### config.mk
export PLATFORM = ihp-sg13g2
export DESIGN_NAME = cfg_bitstream_loader_flat
export DESIGN_NICKNAME = d
export VERILOG_FILES = /design/src/rtl/cfg_bitstream_loader_if.sv /design/src/rtl/cfg_bitstream_loader.sv /design/src/flat_wrapper.sv
export SDC_FILE = /design/constraint.sdc
export NUM_CORES = 1
export LEC_CHECK = 0
export BUFFER_PORTS_ARGS = -buffer_cell sg13g2_buf_2
export CORE_MARGIN = 24
export CORE_UTILIZATION = 45
export DETAILED_ROUTE_END_ITERATION = 7
export PLACE_DENSITY = 0.7
export RECOVER_POWER = 50
export SLEW_MARGIN = 0
export SYNTH_ARGS = -nofsm -noshare
export SYNTH_HDL_FRONTEND = slang
export SYNTH_SLANG_ARGS = --single-unit
### constraint.sdc
create_clock -name clock -period 1.12 [get_ports clock]
set_input_delay 0.112 -clock clock [delete_from_list [all_inputs] [get_ports clock]]
set_output_delay 0.112 -clock clock [all_outputs]
set_load 0.005 [all_outputs]
### src/rtl/cfg_bitstream_loader_if.sv
// Stream and configuration-write bundle for the bitstream loader.
// The master side supplies the framed configuration stream and observes
// the fabric write port; the slave side is the loader.
interface cfg_bitstream_loader_if #(
  parameter int ADDR_W = 6
);
  logic              s_valid;
  logic [31:0]       s_data;
  logic              s_ready;
  logic              cfg_we;
  logic [ADDR_W-1:0] cfg_addr;
  logic [31:0]       cfg_wdata;

  modport master (
    output s_valid,
    output s_data,
    input  s_ready,
    input  cfg_we,
    input  cfg_addr,
    input  cfg_wdata
  );

  modport slave (
    input  s_valid,
    input  s_data,
    output s_ready,
    output cfg_we,
    output cfg_addr,
    output cfg_wdata
  );
endinterface

### src/rtl/cfg_bitstream_loader.sv
// Configuration bitstream loader for the fpga fabric.
// Accepts a framed image (header, NUM_WORDS payload words, XOR trailer),
// writes each payload word into the fabric configuration map one cycle
// after it is accepted, and only enables fabric user logic once the whole
// image has been written and its checksum matches.
module cfg_bitstream_loader #(
  parameter int          NUM_WORDS = 57,
  parameter int          ADDR_W    = 6,
  parameter logic [15:0] MAGIC     = 16'hCF60
) (
  input  logic                  clock,
  input  logic                  reset,
  input  logic                  start,
  cfg_bitstream_loader_if.slave bus,
  output logic                  busy,
  output logic                  done,
  output logic                  error,
  output logic                  fabric_en
);

  typedef enum logic [2:0] {
    S_IDLE,
    S_HEADER,
    S_LOAD,
    S_CHECK,
    S_DONE,
    S_ERROR
  } state_t;

  // Index of the final payload word; the counter stops here instead of wrapping.
  localparam logic [ADDR_W-1:0] LAST_ADDR  = ADDR_W'(NUM_WORDS - 1);
  // Word count the header must announce in its low half.
  localparam logic [15:0]       WORD_COUNT = 16'(NUM_WORDS);

  state_t            state;
  logic [ADDR_W-1:0] counter;
  logic [31:0]       checksum;
  logic              accept;
  logic              header_ok;

  // A beat only moves when the loader has advertised ready from registered state.
  assign accept    = bus.s_valid & bus.s_ready;
  assign header_ok = (bus.s_data[31:16] == MAGIC) && (bus.s_data[15:0] == WORD_COUNT);

  // Load sequencer: all handshake, write-port and status outputs are registered here.
  always_ff @(posedge clock) begin
    if (reset) begin
      state         <= S_IDLE;
      counter       <= '0;
      checksum      <= '0;
      bus.s_ready   <= 1'b0;
      bus.cfg_we    <= 1'b0;
      bus.cfg_addr  <= '0;
      bus.cfg_wdata <= '0;
      busy          <= 1'b0;
      done          <= 1'b0;
      error         <= 1'b0;
      fabric_en     <= 1'b0;
    end else begin
      // The write strobe is a single-cycle pulse unless a payload word is taken.
      bus.cfg_we <= 1'b0;

      case (state)
        S_IDLE, S_DONE, S_ERROR: begin
          if (start) begin
            state       <= S_HEADER;
            counter     <= '0;
            checksum    <= '0;
            bus.s_ready <= 1'b1;
            busy        <= 1'b1;
            done        <= 1'b0;
            error       <= 1'b0;
            fabric_en   <= 1'b0;
          end
        end

        S_HEADER: begin
          if (accept) begin
            if (header_ok) begin
              state <= S_LOAD;
            end else begin
              state       <= S_ERROR;
              bus.s_ready <= 1'b0;
              busy        <= 1'b0;
              error       <= 1'b1;
              fabric_en   <= 1'b0;
            end
          end
        end

        S_LOAD: begin
          if (accept) begin
            checksum      <= checksum ^ bus.s_data;
            bus.cfg_we    <= 1'b1;
            bus.cfg_addr  <= counter;
            bus.cfg_wdata <= bus.s_data;
            if (counter == LAST_ADDR) begin
              state <= S_CHECK;
            end else begin
              counter <= counter + ADDR_W'(1);
            end
          end
        end

        S_CHECK: begin
          if (accept) begin
            bus.s_ready <= 1'b0;
            busy        <= 1'b0;
            if (bus.s_data == checksum) begin
              state     <= S_DONE;
              done      <= 1'b1;
              fabric_en <= 1'b1;
            end else begin
              state     <= S_ERROR;
              error     <= 1'b1;
              fabric_en <= 1'b0;
            end
          end
        end

        default: begin
          state       <= S_IDLE;
          bus.s_ready <= 1'b0;
          busy        <= 1'b0;
          fabric_en   <= 1'b0;
        end
      endcase
    end
  end

endmodule

### src/flat_wrapper.sv
// flat-port wrapper written by rule: the top's interface ports become plain ports
module cfg_bitstream_loader_flat 
#(
  parameter int          NUM_WORDS = 57,
  parameter int          ADDR_W    = 6,
  parameter logic [15:0] MAGIC     = 16'hCF60
)
  (clock, reset, start, busy, done, error, fabric_en, bus_s_valid, bus_s_data, bus_s_ready, bus_cfg_we, bus_cfg_addr, bus_cfg_wdata);
  cfg_bitstream_loader_if #(.ADDR_W(ADDR_W)) bus_i ();
  input  logic clock;
  input  logic reset;
  input  logic start;
  output logic busy;
  output logic done;
  output logic error;
  output logic fabric_en;
  input wire logic [$bits(bus_i.s_valid)-1:0] bus_s_valid;
  input wire logic [$bits(bus_i.s_data)-1:0] bus_s_data;
  output wire logic [$bits(bus_i.s_ready)-1:0] bus_s_ready;
  output wire logic [$bits(bus_i.cfg_we)-1:0] bus_cfg_we;
  output wire logic [$bits(bus_i.cfg_addr)-1:0] bus_cfg_addr;
  output wire logic [$bits(bus_i.cfg_wdata)-1:0] bus_cfg_wdata;
  assign bus_i.s_valid = bus_s_valid;
  assign bus_i.s_data = bus_s_data;
  assign bus_s_ready = bus_i.s_ready;
  assign bus_cfg_we = bus_i.cfg_we;
  assign bus_cfg_addr = bus_i.cfg_addr;
  assign bus_cfg_wdata = bus_i.cfg_wdata;
  cfg_bitstream_loader #(.NUM_WORDS(NUM_WORDS), .ADDR_W(ADDR_W), .MAGIC(MAGIC)) u_core (.clock(clock), .reset(reset), .start(start), .bus(bus_i), .busy(busy), .done(done), .error(error), .fabric_en(fabric_en));
endmodule
# After elaboration in Yosys (flattened, before gate mapping)
# Cells that the tools add are included.
[word_totals]
regBits = 84
output_inout_bits = 44
[classes]
addsub = 1
eq_ne = 18
mux = 33
n_bitwise = 3
n_reduce_logical = 14
[op_table]
columns = ["op", "count"]
rows = [
  ["32-bit two-way mux", 2],
  ["32-bit case mux with 2 select lines", 1],
  ["32-bit equality test", 1],
  ["32-bit bitwise XOR", 1],
  ["3-bit two-way mux", 6],
  ["6-bit two-way mux", 3],
  ["16-bit equality test (second input constant)", 1],
  ["16-bit by 6-bit equality test with 1-bit output (second input constant)", 1],
  ["1-bit two-way mux", 15],
  ["3-bit case mux with 4 select lines", 1],
  ["6-bit case mux with 2 select lines", 1],
  ["2-bit by 1-bit != test with 1-bit output (second input constant)", 5],
  ["5-bit AND reduction", 2],
  ["2-bit != test (second input constant)", 4],
  ["1-bit case mux with 4 select lines", 2],
  ["4-bit AND reduction", 2],
  ["6-bit by 1-bit adder with 6-bit output (second input constant)", 1],
  ["3-bit by 2-bit equality test with 1-bit output (second input constant)", 2],
  ["3-bit equality test (second input constant)", 2],
  ["6-bit equality test (second input constant)", 1],
  ["6-bit AND reduction", 1],
  ["2-bit nonzero test", 2],
  ["3-bit by 1-bit equality test with 1-bit output (second input constant)", 1],
  ["3-bit zero test", 1],
  ["10 further kinds", 10],
]

# Longest topological paths before layout
# Gate-level depths: netlist of run 1.
[logic_depth]
word_depth = 5
depth_mapped = 9
depth_no_buf = 6

# Worst setup path before layout of run 1
# No wires, ideal clock.
[synth_path]
path_type = "reg2reg"
from = "register u_core.busy (netlist name)"
to = "register u_core.counter[2]"
setup_ps = 121
arrival_time_ps = 953
t_required_ps = 999
path_slack_ps = 45
stages_incl_launch_ff = 9
path_buffers = 2
synth_period_minus_slack_ps = 1075
cell_sequence = "dfrbpq_1 > and3_1 > and2_1 > buf_8 > a22oi_1 > buf_4 > nand3b_1 > xor2_1 > nor2_1"
[synth_lines]
columns = ["item", "line_no", "text"]
rows = [
  ["end signal: assignment", "cfg_bitstream_loader.sv:100", "counter <= counter + ADDR_W'(1);"],
  ["end: declaration", "cfg_bitstream_loader.sv:36", "logic [ADDR_W-1:0] counter;"],
]

# Final worst setup path of run 1
[layout_path]
from = "register u_core.checksum[10]"
to = "register u_core.fabric_en"
[layout_between]
elab_chain_cells = 4
[layout_lines]
columns = ["item", "line_no", "text"]
rows = [
  ["start: declaration", "cfg_bitstream_loader.sv:37", "logic [31:0] checksum;"],
  ["start signal: assignment", "cfg_bitstream_loader.sv:93", "checksum <= checksum ^ bus.s_data;"],
  ["32-bit equality test", "cfg_bitstream_loader.sv:109", "if (bus.s_data == checksum) begin"],
  ["1-bit two-way mux", "cfg_bitstream_loader.sv:109", ""],
  ["1-bit two-way mux", "cfg_bitstream_loader.sv:106", "if (accept) begin"],
  ["1-bit case mux with 4 select lines", "cfg_bitstream_loader.sv:63", "case (state)"],
  ["end signal: assignment", "cfg_bitstream_loader.sv:73", "fabric_en <= 1'b0;"],
  ["end signal: assignment", "cfg_bitstream_loader.sv:112", "fabric_en <= 1'b1;"],
  ["end signal: assignment", "cfg_bitstream_loader.sv:116", "fabric_en <= 1'b0;"],
  ["end: declaration", "cfg_bitstream_loader.sv:18", "output logic fabric_en"],
]
# No other way between the ends. The select of a mux whose other input is x is not followed.
# A chain may end at the register's enable or synchronous reset.

==> results.md, run 1 <==
- First-pass GRT wire length: ~29000 um
- Fin crit period: between 1000 and 1500 ps
- Die area: 33100 um^2
- N_taps: 0
- Worst hold-check path type: in -> reg
- Peak VDD IR: roughly 14 mV
- Clock-pin slew on the worst setup and hold paths: 40 ps
- Final HPWL DP: about 15000 um
- Most frequent cells in the layout: buf_1, tiehi, nand2_1
- Wire length on Metal3: between 7000 and 8000 um
- PwrDens: a little over 600 nW/um^2
- Largest area contributor in the netlist: dfrbpq_1
- FMAX: 877 MHz
- Yosys top cell area share: 51.1%
- Most area-consuming cells after synthesis: dfrbpq_1, a21oi_1, nand2_1
- Post-synth cell types: 29
- Sequential power share: between 60% and 70%
- WL Metal4: roughly 560 um
- Tightest Pin Transition: ~250 ps
- Crit. End Element: register
- Grt Metal3 use: around 11%
- Cell Area, Placed: roughly 10000 um^2
- Iteration-0 DRC Markers: 210
- Routed Antenna Nets: 0
- Final setup violation count: 15
- RSZ-0062 raised after global routing: true
- Clock Sinks: 84
- FP Rows: 34
- Combinational power share: under 10%
- Switch Pwr: ~1.1 mW
- Synthesized area: around 8100 um^2
- Antenna violations before repair: 0
- Critical Path Fanout Max: 3
- Critical path type: reg -> reg
- CP cell instances: nand2b_1 > nand4_1 > nor4_2 > nand4_1 > nand2b_1 > o21ai_1
- Switching share of power: 17.2%
- Vias per cell: between 5 and 6
- Crit start category: register
- Syn. warnings: 1
- Delay of the slowest critical-path stage: 200 ps
- CTS tree: built
- Worst reg-to-reg setup slack: -20 ps
- Clk Latency, worst-skew pair: ~340 ps
- Final Cycle Share: 102%
- Failing checks: fanout limit, setup timing
- Fillers: ~950
- Number of global-route vias before repair: 4518
- Layout cell share with drive strength beyond 1: about 16%
- Clock Tree Buf Depth: 2
- Worst slack, placed: -212 ps
- Status: finished with violations
- Post-layout net count: approximately 830
- Lkg Pwr: ~450 nW
- Seq. cell area: ~4100 um^2
- IO buf count: around 80
- DR WL/cell: between 20 and 25 um
- Synthesis-to-layout area growth: 32.5%
- Max-cap violation count: 0
- Clock Skews: 7.16 ps
- Sequential area share after synthesis: between 50 and 60%
- Max-fanout violation count: 1
- Avg Synthesized Cell Area: 15.7 um^2
- Pint: roughly 5.4 mW
- GRT Overall Usage: around 7.5%
- Core ar.: 17100 um^2
- GP Congestion: approximately 0.55
- Post-route Metal2 wirelength: 10200 um
- Slew margin rel.: 90.2%
- Clock root cell: buf_4
- Syn Inst Count: a little over 500
- DRC Markers: 0
- Worst EP arrival: about 1400 ps
- Area of the multi-input gates: between 3000 and 4000 um^2
- Detailed Routing Iterations Pass 1: 5
- Commonest non-fill, non-tap cell in the layout: buf_1
- Power, Total: approximately 6.5 mW
- Worst endpoint required time: 1330 ps
- Fin area: between 10000 and 15000 um^2
- Slowest CP cell: dfrbpq_2
- Pin count of the biggest net entering global routing: 17
- Worst setup margin: -20.8 ps
- Final Hold Fails: 0
- I/O pins: 80
- Vias: 4310
- Global route overflow: 0
- Clock power frac: between 20% and 30%
- Die width: around 180 um
- Starting density of the core: 47.0%
- #FFs+latches synth: between 80 and 90
- Slew Limit Fails: 0
- Cts bufs inserted: 17
- Detailed Route WL: approximately 18000 um
- GR Layer Usage Metal4: less than 1%
- Diodes inserted: 0
- H-tree levels: 4
- Layer with the highest usage: Metal2
- Die height: 182 um
- Metal2 Use GR: between 10% and 20%
## path summary, 6_finish.rpt
check / start / endpoint / depth (start not counted)
worst max-delay path: u_core.checksum[10] / u_core.fabric_en / 6
worst min-delay path: bus_s_data[17] / u_core.bus.cfg_wdata[17] / 3
worst max register to register: u_core.checksum[10] / u_core.fabric_en / 6
worst min register to register: u_core.bus.cfg_addr[5] / u_core.bus.cfg_addr[5] / 2
## sequential cells by signal, summed over array words and instances (netlist names)
| register | cells |
|---|---|
| u_core.fabric_en | 1 |
| u_core.bus.cfg_we | 1 |
| u_core.bus.cfg_addr | 6 |
| u_core.done | 1 |
| u_core.busy | 1 |
| u_core.state | 3 |
| u_core.error | 1 |
| u_core.checksum | 32 |
| u_core.bus.cfg_wdata | 32 |
| u_core.counter | 6 |
## power by group through the flow
stage               clock (mW)  sequential, mW  combinational (mW)
CTS                       1.99            4.11               0.428
detailed placement           0            4.16               0.409
floorplan                    0            4.15               0.221
finish                    1.94            4.11               0.471
global placement             0            4.15               0.400
global route              2.10            4.11               0.521
## metrics by stage
step	utilization, %	hold slack (ps)	cells	TNS, ps
global route	62.2	13.4	799	-3360
detailed placement	58.0	290	752	-1150
finish	62.2	13.6	799	-129
floorplan	-	218	597	0
global placement	58.0	277	752	-981
CTS	61.5	1.47	789	-54.1
## synth_stat cells
cell type,number
nand2_1,88
dfrbpq_1,84
a21oi_1,80
nor2_1,45
o21ai_1,39
or2_1,36
nand2b_1,29
xnor2_1,19
buf_1,16
nand4_1,15
buf_2,8
nand3_1,7
buf_4,5
buf_8,5
inv_1,5
nor2b_1,5
nor4_1,5
a22oi_1,3
and2_1,3
nor4_2,3
xor2_1,3
nand3b_1,2
nor2_2,2
nor3_1,2
and3_1,1
and4_1,1
nand2b_2,1
or4_1,1
tiehi,1
## layout make-up
type,count,area share [%]
sequential,84,38.7
tie,84,5.71
clock inverter,12,0.612
multi-input combinational,390,34.1
inverter,5,0.255
clock buffer,17,3.67
timing repair buffer,207,16.9
## cell families (layout without fill, tap and decap cells)
| group | Yosys count | count (layout) | share of synthesized area [%] |
|---|---|---|---|
| AO/OA/AOI/OAI | 122 | 122 | 13.8 |
| flip-flops | 84 | 84 | 51.1 |
| AND/OR/NAND/NOR | 246 | 246 | 26.0 |
| XOR/XNOR | 22 | 22 | 3.96 |
| buffers and inverters | 39 | 241 | 5.05 |
| other | 1 | 84 | 0.0901 |
## critical path: cells and delay by family, from the launching register on
| family | cells | cell delay (ps) |
|---|---|---|
| flops | 1 | 200 |
| simple gates | 5 | 730 |
| compound gates | 1 | 100 |
## metal layers
| metal | share of wire (%) | vias to the layer above |
|---|---|---|
| Metal3 | 41 | 104 |
| Metal5 | 0 | - |
| Metal1 | - | 2261 |
| Metal2 | 56 | 1945 |
| Metal4 | 3.1 | 0 |
## repair_timing
action                                  4_1_cts  5_1_grt
setup buffers                                 4       10
hold buffers                                  4        1
endpoints found under the hold margin         6        1
gates resized for setup                      10       38
pin swaps                                    10       12
cloned                                        0        0
endpoints found under the setup margin       27       70
Note: power is estimated with default switching activity, not from simulation.
==> inputs of run 2 (changes only) <==
--- a/config.mk
+++ b/config.mk
@@ -9,8 +9,10 @@
 export CORE_MARGIN = 24
 export CORE_UTILIZATION = 45
 export DETAILED_ROUTE_END_ITERATION = 7
+export MAX_ROUTING_LAYER = Metal4
 export PLACE_DENSITY = 0.7
 export RECOVER_POWER = 50
+export SETUP_SLACK_MARGIN = 0.4
 export SLEW_MARGIN = 0
 export SYNTH_ARGS = -nofsm -noshare
 export SYNTH_HDL_FRONTEND = slang
==> run 2 against run 1 <==
  * The flow still finishes with violations (fanout limit, setup timing)
  * Cell area grew 24%
  * Critical path depth grew 1
  * Via count grew 11%
  * Clock power is essentially flat
  * Sequential power is essentially flat
  * Non-clock buffer count grew 92
  * Flip-flop and latch count is the same
  * Hold slack gained 14 ps
  * Register-to-register slack lost 120 ps
  * Power grew 3.2%
  * Critical path type unchanged
  * Largest power group unchanged
  * Highest routed layer unchanged
==> results.md, run 2 (synthesized netlist as in run 1, its figures left out) <==
- Final setup violation count: 17 (+2)
- FP Rows: 34 (unchanged)
- Critical Path Fanout Max: 2 (-1)
- Slew margin rel.: 89.6% (-0.60 points)
- Synthesis-to-layout area growth: 64.3%
- RSZ-0062 raised after global routing: true
- Clock Skews: 4.88 ps (-2.28 ps)
- Worst EP arrival: 1470 ps (+120 ps)
- Commonest non-fill, non-tap cell in the layout: buf_1
- Pin count of the biggest net entering global routing: 17 (unchanged)
- Slew Limit Fails: 0 (unchanged)
- Placed Instances: 766 (+1.9%)
- Clock Tree Buf Depth: 2 (unchanged)
- Biggest regs: u_core.bus.cfg_wdata: 32 flops, u_core.checksum: 32 flops
- Worst setup margin: -140 ps (-119 ps)
- Hold Slack: 27.6 ps (+14.0 ps)
- Worst reg-to-reg setup slack: -140 ps (-120 ps)
- Tightest Pin Transition: 261 ps (+15.1 ps)
- Most frequent cells in the layout: buf_1, tiehi, dfrbpq_1
- Status: finished with violations
- GP Congestion: 0.639 (+17%)
- Fin crit period: 1260 ps (+119 ps)
- Detailed Routing Iterations Pass 1: 4 (-1)
- Core ar.: 17100 um^2 (unchanged)
- Critical path type: reg -> reg
- Post-layout net count: 917 (+11%)
- Cts bufs inserted: 17 (unchanged)
- Antenna violations before repair: 0 (unchanged)
- Detailed Route WL: 21700 um (+20%)
- Worst setup path startpoint: u_core.checksum[16]
- Failing checks: fanout limit, setup timing
- Final Hold Fails: 0 (unchanged)
- Starting density of the core: 47.0% (unchanged)
- Routed Antenna Nets: 0 (unchanged)
- Lkg Pwr: 365 nW (-19%)
- Die width: 182 um (unchanged)
- Critical R2R Capture: u_core.fabric_en
- IO buf count: 79 (unchanged)
- GRT Overall Usage: 11.2% (+3.7 points)
- R2R cell count: 7 (+1)
- Clock-pin slew on the worst setup and hold paths: 40 ps (about the same)
- Worst hold-check path type: in -> reg
- Peak VDD IR: 3.88 mV (-72%)
- Crit. End Element: register
- I/O pins: 80 (unchanged)
- FMAX: 794 MHz (-9.5%)
- Max-cap violation count: 0 (unchanged)
- Seq. cell area: 4140 um^2 (+0.13%)
- Layout cell share with drive strength beyond 1: 33.3% (+18 points)
- Hold EP: u_core.bus.cfg_wdata[6]
- Global route overflow: 0 (unchanged)
- CTS tree: built
- H-tree levels: 4 (unchanged)
- Iteration-0 DRC Markers: 396 (+89%)
- Diodes inserted: 0 (unchanged)
- Setup TNS: -771 ps (-641 ps)
- Die height: 182 um (unchanged)
- Hold_sp: bus_s_data[6]
- Post-route insts no fill: 891 (+12%)
- Clock root cell: buf_4
- Vias per cell: 5.36 (-0.57%)
- Power, Total: 6.74 mW (+3.2%)
- Number of global-route vias before repair: 4753 (+5.2%)
- Final Cycle Share: 113% (+11 points)
- R2r startpoint: u_core.checksum[16]
- Clk Latency, worst-skew pair: 340 ps (about the same)
- Final HPWL DP: 14500 um (-1.5%)
- Fillers: 701 (-26%)
- First-pass GRT wire length: 31000 um (+6.6%)
- DR WL/cell: 24.4 um (+7.2%)
- PwrDens: 509 nW/um^2 (-17%)
- Worst endpoint required time: 1330 ps (about the same)
- DRC Markers: 0 (unchanged)
- Die area: 33100 um^2 (unchanged)
- Area of the multi-input gates: 4210 um^2 (+16%)
- N_taps: 0 (unchanged)
- Crit start category: register
- Vias: 4779 (+11%)
- Max-fanout violation count: 1 (unchanged)
- Clock Sinks: 84 (unchanged)
- Worst Hold Depth: 4 (+1)
run 2: changes by cell type in the layout (fill, tap and decap cells not counted), moves of 3 or more:
| cell | delta |
|---|---|
| dfrbpq_2 | +3 |
| dfrbpq_1 | -3 |
| a21oi_2 | +45 |
| nand2_2 | +50 |
| nand2_1 | -50 |
| buf_16 | +25 |
| buf_8 | +22 |
| buf_4 | -8 |
| nor2_2 | +30 |
| a21oi_1 | -45 |
| buf_1 | +46 |
| dlygate4sd3_1 | +7 |
| nor2_1 | -30 |
run 2: stage by stage:
stage | util (%) | worst slack, ps | cell area [um^2]
3_3_place_gp | 58.9 | -271 | 10100
3_5_place_dp | 58.9 | -311 | 10100
5_1_grt | 77.2 | -228 | 13200
4_1_cts | 72.7 | -106 | 12500
2_1_floorplan | - | 71.6 | 8820
6_report | 77.2 | -140 | 13200
run 2: critical path, cell delays in order (launching register included):
cell and delay (ps):
dfrbpq_1 190, xnor2_1 100, nand4_1 250, nor4_2 140, nand4_1 130, buf_2 110
nand2b_2 120, o21ai_1 80
run 2: routing by layer:
layer | wire length, um | track usage [%] | vias to the layer above
Metal1 | - | - | 2458
Metal2 | 12200 | 21.6 | 2139
Metal3 | 8410 | 11.6 | 182
Metal4 | 1100 | 0.255 | 0
Metal5 | 0 | - | -
run 2: final cells by class:
cell class / instances / share of cell area, %
Sequential cell: 84 / 31.3
Tie cell: 84 / 4.61
Multi-Input combinational cell: 390 / 31.8
Clock inverter: 12 / 0.494
Clock buffer: 17 / 2.96
Timing Repair Buffer: 299 / 28.6
Inverter: 5 / 0.206
run 2: worst max-delay path by stage:
| stage | end |
|---|---|
| 4_1_cts | u_core.fabric_en |
| 3_5_place_dp | u_core.state[0] |
| 3_3_place_gp | u_core.state[0] |
| 2_1_floorplan | u_core.counter[2] |
| 5_1_grt | u_core.fabric_en |
| 6_report | u_core.fabric_en |
run 2: where the power goes:
group	internal (mW)	switching [mW]
logic	0.346	0.340
clock network	1.11	0.826
registers	4.10	0.0155
run 2: what timing repair did:
action / CTS / global route
hold buffers: 12 / 0
hold endpoints to repair: 12 / 0
gates resized for setup: 201 / 76
setup buffers: 51 / 33
pin swaps: 55 / 83
setup endpoints to repair: 127 / 128
==> inputs of run 3 (changes only) <==
--- a/config.mk
+++ b/config.mk
@@ -7,10 +7,10 @@
 export LEC_CHECK = 0
 export BUFFER_PORTS_ARGS = -buffer_cell sg13g2_buf_2
 export CORE_MARGIN = 24
-export CORE_UTILIZATION = 45
+export CORE_UTILIZATION = 51
 export DETAILED_ROUTE_END_ITERATION = 7
 export MAX_ROUTING_LAYER = Metal4
-export PLACE_DENSITY = 0.7
+export PLACE_DENSITY = 0.78
 export RECOVER_POWER = 50
 export SETUP_SLACK_MARGIN = 0.4
 export SLEW_MARGIN = 0
==> run 3 against run 2 <==
  * The flow still finishes with violations (fanout limit, setup timing)
  * Worst setup slack lost 19 ps
  * Critical path depth unchanged
  * Combinational power is 6.6% lower
  * Via count grew 13%
  * Global-route usage up 0.57 points
  * Clock-buffer cell count did not move
  * Sequential power barely moved
  * Flip-flop and latch count unchanged
  * Fmax shrank 1.5%
==> results.md, run 3 (synthesized netlist as in run 1, its figures left out) <==
- Starting density of the core: 53.2% (+6.2 points)
- Status: finished with violations
- Core ar.: 15200 um^2 (-12%)
- Tightest Pin Transition: 260 ps (-1.14 ps)
- RSZ-0062 raised after global routing: true
- Layout cell share with drive strength beyond 1: 31.5% (-1.9 points)
- Lkg Pwr: 270 nW (-26%)
- Fin area: 12800 um^2 (-3.3%)
- Final HPWL DP: 14600 um (+0.98%)
- Placed Instances: 763 (-0.39%)
- Routed Antenna Nets: 0 (unchanged)
- Worst setup margin: -159 ps (-18.6 ps)
- Metal2 Use GR: 23.5% (+1.9 points)
- Worst slack, placed: -297 ps (+14.5 ps)
- Max-cap violation count: 0 (unchanged)
- Number of global-route vias before repair: 4592 (-3.4%)
- CTS tree: built
- Worst Hold Depth: 4 (unchanged)
- I/O pins: 80 (unchanged)
- Clock Sinks: 84 (unchanged)
- Grt Metal3 use: 11.7% (+0.11 points)
- DRC Markers: 0 (unchanged)
- Global route overflow: 0 (unchanged)
- Peak VDD IR: 9.54 mV (+150%)
- GP Congestion: 0.670 (+4.8%)
- Final setup violation count: 21 (+4)
- Post-layout net count: 932 (+1.6%)
- FMAX: 782 MHz (-1.5%)
- Max-fanout violation count: 1 (unchanged)
- Worst reg-to-reg setup slack: -160 ps (-20 ps)
- Worst hold-check path type: in -> reg
- Setup TNS: -796 ps (-24.9 ps)
- Hold Slack: 53.2 ps (+25.6 ps)
- Synthesis-to-layout area growth: 58.8%
- N_taps: 0 (unchanged)
- Biggest regs: u_core.bus.cfg_wdata: 32 flops, u_core.checksum: 32 flops
- Final Cycle Share: 114% (+1.7 points)
- Critical R2R Capture: u_core.state[0]
- Pin count of the biggest net entering global routing: 17 (unchanged)
- IO buf count: 79 (unchanged)
- Detailed Routing Iterations Pass 1: 5 (+1)
- Slew margin rel.: 89.6% (about the same)
- FP Rows: 32 (-5.9%)
- First-pass GRT wire length: 30300 um (-2.2%)
- Detailed Route WL: 24900 um (+15%)
- Iteration-0 DRC Markers: 437 (+10%)
- R2R cell count: 7 (unchanged)
- PwrDens: 527 nW/um^2 (+3.6%)
- GRT Overall Usage: 11.8% (+0.57 points)
- Crit. End Element: register
- Power, Total: 6.75 mW (+0.14%)
- Worst EP arrival: 1490 ps (+20 ps)
- Most frequent cells in the layout: buf_1, tiehi, buf_2
- Clock Skews: 9.10 ps (+4.23 ps)
- Clock root cell: buf_4
- Final Hold Fails: 0 (unchanged)
- H-tree levels: 4 (unchanged)
- Critical path type: reg -> reg
- Die height: 174 um (-4.5%)
- Vias: 5412 (+13%)
- Clk Latency, worst-skew pair: 350 ps (about the same)
- Final core utilization: 84.4% (+7.3 points)
- Failing checks: fanout limit, setup timing
- Hold_sp: bus_s_data[5]
- Critical Path Fanout Max: 2 (unchanged)
- Crit start category: register
- DR WL/cell: 27.5 um (+13%)
- Worst endpoint required time: 1330 ps (about the same)
- Cts bufs inserted: 17 (unchanged)
- Hold EP: u_core.bus.cfg_wdata[5]
- Die area: 30200 um^2 (-8.7%)
- Post-route insts no fill: 906 (+1.7%)
- Clock Tree Buf Depth: 2 (unchanged)
- GR Layer Usage Metal4: 0.0583% (-0.20 points)
- Slew Limit Fails: 0 (unchanged)
- Die width: 174 um (-4.5%)
- Antenna violations before repair: 0 (unchanged)
- Layer with the highest usage: Metal2
- Diodes inserted: 0 (unchanged)
- Commonest non-fill, non-tap cell in the layout: buf_1
- R2r startpoint: u_core.checksum[31]
- Cell Area, Placed: 10100 um^2 (-0.31%)
- Vias per cell: 5.97 (+11%)
- Fin crit period: 1280 ps (+18.6 ps)
- Clock-pin slew on the worst setup and hold paths: 40 ps (about the same)
## run 3: power by group
group | switching [mW] | internal, mW
clock network | 0.880 | 1.11
registers | 0.0166 | 4.10
logic | 0.353 | 0.288
total | 1.25 | 5.50
## run 3: final cells by class
| class | count | area (um^2) |
|---|---|---|
| flip-flops and latches | 84 | 4140 |
| multi-input cells | 390 | 4130 |
| repair buffers | 314 | 3430 |
| fillers | 486 | 2360 |
| tie cells | 84 | 610 |
| clock buffers | 17 | 392 |
| clock inverters | 12 | 65.3 |
| inverters | 5 | 27.2 |
## run 3: worst max path at each step
stage | endpoint | slack [ps] | from
final | u_core.state[0] | -160 | u_core.checksum[31]
after global routing | u_core.state[0] | -260 | u_core.checksum[24]
after CTS | u_core.state[0] | -40 | u_core.checksum[1]
after detailed placement | u_core.state[0] | -300 | bus_s_data[1]
after global placement | u_core.state[0] | -260 | bus_s_data[1]
after floorplan | u_core.counter[2] | 70 | u_core.busy
## run 3: critical path: stages (launching register included)
cell,delay [ps]
dfrbpq_1,200
xnor2_1,130
nand3_1,140
nor4_2,190
nand4_1,190
buf_1,130
o21ai_1,60
a21oi_1,120
## run 3: per-layer routing
metal | part of all wire [%] | wire length (um) | up-vias
Metal4 | 9.0 | 2250 | 0
Metal1 | - | - | 2480
Metal3 | 37 | 9180 | 356
Metal5 | 0 | 0 | -
Metal2 | 54 | 13500 | 2576
## run 3: timing repair
item	in CTS	in global routing
endpoints found under the setup margin	127	128
pin swaps	10	78
setup buffers	51	55
hold endpoints to repair	7	1
hold buffers	7	1
gates resized for setup	40	197
